[src/rtl/bfu_pipe.sv]
// Radix-2 DIT butterfly, 4-stage valid/ready pipeline, sticky overflow.
// Define BFU_SAT_EN to clamp out-of-range results instead of wrapping.
module bfu_pipe #(
  parameter int DW    = 16,
  parameter int TW    = 16,
  parameter int TFRAC = TW - 1
) (
  input  logic          clk,
  input  logic          rst,
  input  logic          in_valid,
  output logic          in_ready,
  input  logic [DW-1:0] a_r,
  input  logic [DW-1:0] a_i,
  input  logic [DW-1:0] b_r,
  input  logic [DW-1:0] b_i,
  input  logic [TW-1:0] w_r,
  input  logic [TW-1:0] w_i,
  input  logic          inverse,
  input  logic          scale,
  output logic          out_valid,
  input  logic          out_ready,
  output logic [DW-1:0] ao_r,
  output logic [DW-1:0] ao_i,
  output logic [DW-1:0] bo_r,
  output logic [DW-1:0] bo_i,
  output logic          ovf,
  input  logic          ovf_clr
);
  localparam int PW = DW + TW + 2;
  localparam int XW = DW + 2;
  localparam logic signed [PW-1:0] RND =
    PW'(1) << (TFRAC - 1);

  logic adv;
  logic v1_q, v2_q, v3_q, v4_q;

  assign adv       = !v4_q || out_ready;
  assign in_ready  = adv && !rst;
  assign out_valid = v4_q;

  always_ff @(posedge clk) begin
    if (rst) begin
      v1_q <= 1'b0;
      v2_q <= 1'b0;
      v3_q <= 1'b0;
      v4_q <= 1'b0;
    end else if (adv) begin
      v1_q <= in_valid;
      v2_q <= v1_q;
      v3_q <= v2_q;
      v4_q <= v3_q;
    end
  end

  // S1: operands; conj(W) negates w_i one bit wider so -min is exact
  logic signed [DW-1:0] a1r_q, a1i_q, b1r_q, b1i_q;
  logic signed [TW-1:0] w1r_q;
  logic signed [TW:0]   wi_x, w1i_d, w1i_q;
  logic                 sc1_q;

  assign wi_x  = {w_i[TW-1], w_i};
  assign w1i_d = inverse ? -wi_x : wi_x;

  always_ff @(posedge clk) begin
    if (adv) begin
      a1r_q <= a_r;
      a1i_q <= a_i;
      b1r_q <= b_r;
      b1i_q <= b_i;
      w1r_q <= w_r;
      w1i_q <= w1i_d;
      sc1_q <= scale;
    end
  end

  // S2: full-precision complex product
  logic signed [PW-1:0] pr_d, pi_d, pr_q, pi_q;
  logic signed [DW-1:0] a2r_q, a2i_q;
  logic                 sc2_q;

  assign pr_d = PW'(b1r_q) * PW'(w1r_q)
              - PW'(b1i_q) * PW'(w1i_q);
  assign pi_d = PW'(b1r_q) * PW'(w1i_q)
              + PW'(b1i_q) * PW'(w1r_q);

  always_ff @(posedge clk) begin
    if (adv) begin
      pr_q  <= pr_d;
      pi_q  <= pi_d;
      a2r_q <= a1r_q;
      a2i_q <= a1i_q;
      sc2_q <= sc1_q;
    end
  end

  // S3: round-half-up and drop fraction bits
  logic signed [XW-1:0] t3r_d, t3i_d, t3r_q, t3i_q;
  logic signed [DW-1:0] a3r_q, a3i_q;
  logic                 sc3_q;

  assign t3r_d = XW'((pr_q + RND) >>> TFRAC);
  assign t3i_d = XW'((pi_q + RND) >>> TFRAC);

  always_ff @(posedge clk) begin
    if (adv) begin
      t3r_q <= t3r_d;
      t3i_q <= t3i_d;
      a3r_q <= a2r_q;
      a3i_q <= a2i_q;
      sc3_q <= sc2_q;
    end
  end

  // S4: add/sub, optional halving, range reduction
  function automatic logic signed [XW-1:0] scl(
    input logic signed [XW-1:0] x,
    input logic                 s
  );
    return s ? (x + XW'(1)) >>> 1 : x;
  endfunction

  function automatic logic fits(
    input logic signed [XW-1:0] x
  );
    return (&x[XW-1:DW-1]) || !(|x[XW-1:DW-1]);
  endfunction

  function automatic logic [DW-1:0] red(
    input logic signed [XW-1:0] x
  );
`ifdef BFU_SAT_EN
    if (fits(x)) return x[DW-1:0];
    else if (x[XW-1]) return {1'b1, {(DW-1){1'b0}}};
    else return {1'b0, {(DW-1){1'b1}}};
`else
    return x[DW-1:0];
`endif
  endfunction

  logic signed [XW-1:0] sr, si, dr, di;
  logic                 ovf4;

  assign sr = scl(XW'(a3r_q) + t3r_q, sc3_q);
  assign si = scl(XW'(a3i_q) + t3i_q, sc3_q);
  assign dr = scl(XW'(a3r_q) - t3r_q, sc3_q);
  assign di = scl(XW'(a3i_q) - t3i_q, sc3_q);
  assign ovf4 = !(fits(sr) && fits(si)
               && fits(dr) && fits(di));

  logic [DW-1:0] aor_q, aoi_q, bor_q, boi_q;
  logic          ovf_d, ovf_q;

  always_ff @(posedge clk) begin
    if (rst) begin
      aor_q <= '0;
      aoi_q <= '0;
      bor_q <= '0;
      boi_q <= '0;
    end else if (adv && v3_q) begin
      aor_q <= red(sr);
      aoi_q <= red(si);
      bor_q <= red(dr);
      boi_q <= red(di);
    end
  end

  // a fresh overflow outranks a simultaneous clear
  always_comb begin
    ovf_d = ovf_q;
    if (ovf_clr) ovf_d = 1'b0;
    if (adv && v3_q && ovf4) ovf_d = 1'b1;
  end

  always_ff @(posedge clk) begin
    if (rst) ovf_q <= 1'b0;
    else     ovf_q <= ovf_d;
  end

  assign ao_r = aor_q;
  assign ao_i = aoi_q;
  assign bo_r = bor_q;
  assign bo_i = boi_q;
  assign ovf  = ovf_q;
endmodule

[config.mk]
export PLATFORM = ihp-sg13g2
export DESIGN_NAME = bfu_pipe
export DESIGN_NICKNAME = d
export VERILOG_FILES = /design/src/rtl/bfu_pipe.sv
export SDC_FILE = /design/constraint.sdc
export NUM_CORES = 2
export LEC_CHECK = 0
export ABC_AREA = 1
export ABC_CLOCK_PERIOD_IN_PS = 4640
export BUFFER_PORTS_ARGS = -buffer_cell sg13g2_buf_2
export CORE_MARGIN = 20
export CORE_UTILIZATION = 60
export DETAILED_ROUTE_END_ITERATION = 10
export GPL_TIMING_DRIVEN = 0
export PLACE_DENSITY = 0.85
export SLEW_MARGIN = 10
export SYNTH_ARGS = -nofsm -noshare
export SYNTH_HDL_FRONTEND = slang
export SYNTH_SLANG_ARGS = --single-unit
[constraint.sdc]
create_clock -name clk -period 4.64 [get_ports clk]
set_clock_uncertainty 0.1 [all_clocks]
set_input_delay 0.232 -clock clk [delete_from_list [all_inputs] [get_ports clk]]
set_output_delay 0.232 -clock clk [all_outputs]
set_load 0.005 [all_outputs]
**Word level (Yosys, flattened, before mapping)**

Cells that the tools add are included.
Widths: inputs -> output; s select.

- Register bits after elaboration: 335
- Input bits: 103
- Output and inout bits: 67
- Word-level logic and storage cells: 77

- Add/subtract/negate cells: 13
- Multipliers: 4
- Multiplexer cells: 7
- Reduce and logical (&&, ||, !) cells: 27

Operators by type and width:

| operator | count |
|---|---|
| $add 18x2->18 const B | 4 |
| $mux 18 | 4 |
| $add 33x16->33 const B | 2 |
| $mul 16x17->33 | 2 |
| $mul 16x16->32 | 2 |
| $add 16x18->18 | 2 |
| $sub 16x18->18 | 2 |
| $add 33x32->33 | 1 |
| $sub 32x33->33 | 1 |
| $mux 17 | 1 |
| $neg 16->17 | 1 |
| $reduce_and 3->1 | 4 |
| $reduce_or 3->1 | 4 |
| $logic_not 1->1 | 7 |
| $logic_and 1x1->1 | 6 |
| $logic_or 1x1->1 | 5 |
| $mux 1 | 2 |
| $reduce_bool 2->1 | 1 |

**Logic depth before layout (Yosys ltp)**

- Depth after elaboration: 12
- Gate-level depth with buffers: 59
- Gate-level depth less buffers: 56

**Worst setup path before layout**

OpenSTA, ideal clock, no wires.

- Path type: register -> register
- From: register b1i_q[0]
- To: register pr_q[31]
- Setup time: 0.118 ns
- Arrival time: 3.928 ns
- Required time: 4.422 ns
- Setup slack: 0.494 ns
- Stages on the path, launching flop included: 41
- Path buffers: 7
- Cell sequence: dfrbpq_1 -> buf_8 -> buf_16 -> buf_16 -> buf_16 -> nand2_2 -> nor2_2 -> buf_8 -> nor2_2 -> buf_8 -> xnor2_1 -> xor2_1 -> xor2_1 -> xor2_1 -> xor2_1 -> xor2_1 -> xor2_1 -> xor2_1 -> (+5 left out) -> xnor2_1 -> xor2_1 -> nor2b_1 -> nand2_2 -> nand2_2 -> nand2_2 -> nand2_2 -> nand2_2 -> nand2_2 -> nand3_1 -> nand2_2 -> nand3_1 -> nand3_1 -> buf_4 -> nand2_2 -> nand3_1 -> nand3_1 -> nand2_2

- Cells in the longest elaborated chain, start to end: 2

RTL lines:

| item | line | text |
|---|---|---|
| start, declared | 56 | `logic signed [DW-1:0] a1r_q, a1i_q, b1r_q, b1i_q;` |
| start signal, assigned | 69 | `b1i_q <= b_i;` |
| $mul 16x17->33 | 82 | `- PW'(b1i_q) * PW'(w1i_q);` |
| $sub 32x33->33 | 82 |  |
| end signal, assigned | 88 | `pr_q <= pr_d;` |
| end, declared | 77 | `logic signed [PW-1:0] pr_d, pi_d, pr_q, pi_q;` |

Every way passes these cells.
A chain may end at the register's enable or synchronous reset.

**Worst setup path after layout**

- From: register b1i_q[9]
- To: register pr_q[31]

The elaborated chain is that of the path after synthesis.

==> run_summary.xml <==
<?xml version="1.0" encoding="UTF-8"?>
<metrics>
  <group name="worst_setup_path">
    <metric name="worst_path_max_delay_cell" unit="">nand3_1</metric>
    <metric name="setup.worst_path.start_class" unit="">flop</metric>
    <metric name="critPathCaptureType" unit="">flop</metric>
    <metric name="timing.setup.critical_path_class" unit="">flop to flop</metric>
    <metric name="crit_required" unit="ns">4.70</metric>
    <metric name="most_frequent_cell_on_the_critical_path" unit="">buf_1</metric>
    <metric name="critical-path-top-delay-family" unit="">XOR/XNOR gates</metric>
    <metric name="critPathBufInv" unit="">13</metric>
    <metric name="critical_path_arrival" unit="ns">6.34</metric>
    <metric name="crit_path_max_fanout" unit="">8</metric>
    <metric name="critical-path-max-stage-delay" unit="ns">0.32</metric>
  </group>
  <group name="sta">
    <metric name="max_freq" unit="GHz">0.159</metric>
    <metric name="post-route-period-util" unit="%">135</metric>
    <metric name="period_minus_slack" unit="ns">6.28</metric>
    <metric name="setup_viol_count_final" unit="">29</metric>
    <metric name="tightestPinTransition" unit="ns">0.611</metric>
    <metric name="slew_viol_final" unit="">0</metric>
    <metric name="pins_over_their_fanout_limit" unit="">0</metric>
    <metric name="final-hold-violation-count" unit="">0</metric>
    <metric name="maxSlewHeadroom" unit="%">75.6</metric>
    <metric name="timing.hold.ws" unit="ns">0.0487</metric>
    <metric name="grt_setup_unrepaired" unit="">true</metric>
    <metric name="final.setup.worst_slack" unit="ns">-1.64</metric>
  </group>
  <group name="clocking">
    <metric name="clkSlewWorstSetupHoldPaths" unit="ns">0.04</metric>
    <metric name="cts-buffers-inserted" unit="">48</metric>
    <metric name="ctsHtreeMaxLevel" unit="">3</metric>
    <metric name="clkSinkCount" unit="">307</metric>
    <metric name="clock_tree.root_cell" unit="">buf_16</metric>
    <metric name="cts_tree" unit="">done</metric>
    <metric name="clock_tree.buffer_depth" unit="">3</metric>
    <metric name="clock_latency_reported_for_the_late_side_of_the_worst_skew_pair" unit="ns">0.30</metric>
  </group>
  <group name="place">
    <metric name="gp_congestion" unit="">0.596</metric>
    <metric name="dp.final_hpwl" unit="um">284000</metric>
    <metric name="io_buffer_count" unit="">167</metric>
  </group>
  <group name="run">
    <metric name="cap_violations" unit="">0</metric>
  </group>
  <group name="routing">
    <metric name="route.vias.total" unit="">79380</metric>
    <metric name="route.detailed.drc" unit="">0</metric>
    <metric name="wl_per_cell" unit="um">30.5</metric>
    <metric name="antenna_violating_nets_post_route" unit="">0</metric>
    <metric name="postRouteWirelength" unit="um">375000</metric>
    <metric name="initialDrtViolationCount" unit="">8008</metric>
    <metric name="firstDrtPassIters" unit="">5</metric>
    <metric name="post_drt_via_cell_ratio" unit="">6.46</metric>
  </group>
  <group name="synthesis">
    <metric name="netlist_instances" unit="">10606</metric>
    <metric name="ys_ff_latch" unit="">307</metric>
    <metric name="ys_seq_area_share" unit="%">12.7</metric>
    <metric name="synth-warning-count" unit="">1</metric>
    <metric name="synthesis.area_per_instance" unit="sq um">11.2</metric>
    <metric name="post_synth_instance_area" unit="sq mm">0.119</metric>
    <metric name="yosys.cell_types.count" unit="">36</metric>
  </group>
  <group name="floorplanning">
    <metric name="placeableCoreArea" unit="sq mm">0.197</metric>
    <metric name="placementRows" unit="">117</metric>
    <metric name="design.portCount" unit="">170</metric>
    <metric name="dieWidth" unit="um">485</metric>
    <metric name="die_y" unit="um">485</metric>
    <metric name="start_util" unit="%">60.4</metric>
    <metric name="die-area" unit="sq mm">0.235</metric>
    <metric name="taps" unit="">0</metric>
  </group>
  <group name="grt">
    <metric name="grt_pass1_wl" unit="um">516000</metric>
    <metric name="grtUsageTotal" unit="%">18.9</metric>
    <metric name="via_count_of_the_first_global_routing_pass" unit="">68897</metric>
    <metric name="grt.overflow.total" unit="">0</metric>
    <metric name="grt_start_max_net_pins" unit="">9</metric>
    <metric name="antenna_found_initial" unit="">0</metric>
  </group>
  <group name="cells_and_area">
    <metric name="areaGrowthSynthToFinish" unit="%">15.3</metric>
    <metric name="nNetsFinal" unit="">12379</metric>
    <metric name="mostFrequentLayoutCells" unit="">nand2_1, xnor2_1, xor2_1</metric>
    <metric name="layout_commonest_cell" unit="">nand2_1</metric>
    <metric name="drive_gt1_share" unit="%">10.4</metric>
  </group>
  <group name="run_status">
    <metric name="violations" unit="">setup timing</metric>
    <metric name="run_status" unit="">complete, but fails checks</metric>
  </group>
  <group name="hold_path">
    <metric name="min-delay-path-class" unit="">input pin to flop</metric>
  </group>
</metrics>
stage by stage:
stage	util, %	TNS, ns	setup slack, ns	cell area (sq um)	cells
detailed placement	63.4	-44.44	-2.06	125000	11382
global placement	62.3	-2.81	-0.390	123000	11079
CTS	68.5	-7.84	-0.510	135000	12090
global route	69.6	-32.08	-1.66	137000	12277
finish	69.6	-28.33	-1.64	137000	12279
floorplan	-	0	0.494	121000	10912
synth_stat cells, drive strengths merged:
cell type | instances | area, sq um
dfrbpq | 307 | 15000
nor2b | 234 | 2150
nand4 | 18 | 196
nand2 | 2273 | 17200
a21oi | 835 | 7660
and3 | 1 | 12.7
nand3 | 405 | 3670
nand3b | 30 | 381
and2 | 283 | 2570
xnor2 | 1277 | 18500
buf | 557 | 9020
a21o | 300 | 3810
nor2 | 891 | 6540
a22oi | 74 | 803
a221oi | 3 | 43.5
mux2 | 80 | 1450
or2 | 25 | 229
o21ai | 462 | 4190
inv | 1088 | 5990
nand2b | 313 | 2920
xor2 | 1112 | 16100
tiehi | 1 | 7.26
nor3 | 37 | 350
cell families after synthesis:
group           Yosys count  synth area share (%)
other cells               1               0.00610
buf+inv                1645                  12.6
simple gates           4510                  30.4
flops                   307                  12.7
compound gates         1674                  13.9
xor+xnor               2389                  29.2
mux                      80                  1.22
final timing paths:
path,startpoint,to,slack [ns],depth (start not counted)
max,b1i_q[9],pr_q[31],-1.64,46
min,b_r[11],b1r_q[11],0.05,3
max reg2reg,b1i_q[9],pr_q[31],-1.64,46
min reg2reg,a2r_q[8],a3r_q[8],0.19,2
registers in the layout (all words and copies together), names as in the netlist, 16 cells and up:
name / cells
w1i_q: 17
a1r_q: 16
pr_q: 19
bo_i: 16
a3i_q: 16
a2i_q: 16
w1r_q: 16
pi_q: 19
t3r_q: 18
ao_i: 16
b1i_q: 16
a3r_q: 16
a2r_q: 16
a1i_q: 16
t3i_q: 18
b1r_q: 16
ao_r: 16
bo_r: 16
layer usage:
| layer | track usage [%] | wire (um) | vias to the layer above |
|---|---|---|---|
| Metal2 | 42.3 | 150000 | 35070 |
| Metal5 | 0.784 | 8210 | - |
| Metal4 | 5.83 | 69100 | 639 |
| Metal3 | 28.5 | 147000 | 7547 |
| Metal1 | - | - | 36124 |
repair_timing:
action,in CTS,in global routing
hold buffers,46,1
gates resized for setup,567,131
setup buffers,617,247
endpoints found under the hold margin,46,1
pin swaps,387,265
setup endpoints to repair,38,34
area by class of cell:
cell class                 instances  area [sq um]
antenna                            2          10.9
clock inverter                     1          7.26
tie                              307          2230
buffer                           551          9140
multi-input combinational       8653         89300
clock buffer                      50          2250
fill                            9412         59700
timing repair buffer            1320         13000
sequential                       307         15100
inverter                        1088          6060
worst reg2reg max path: cells and delay by family, from the launching register on:
family	cells	stage delay (ns)
AND/OR/NAND/NOR	19	1.85
AO/OA/AOI/OAI	3	0.34
buffers and inverters	13	1.38
flip-flops	1	0.19
XOR/XNOR	11	2.28
Power is not shown: default switching activity piles up to over one toggle a cycle in this logic, so the estimate is an artifact.
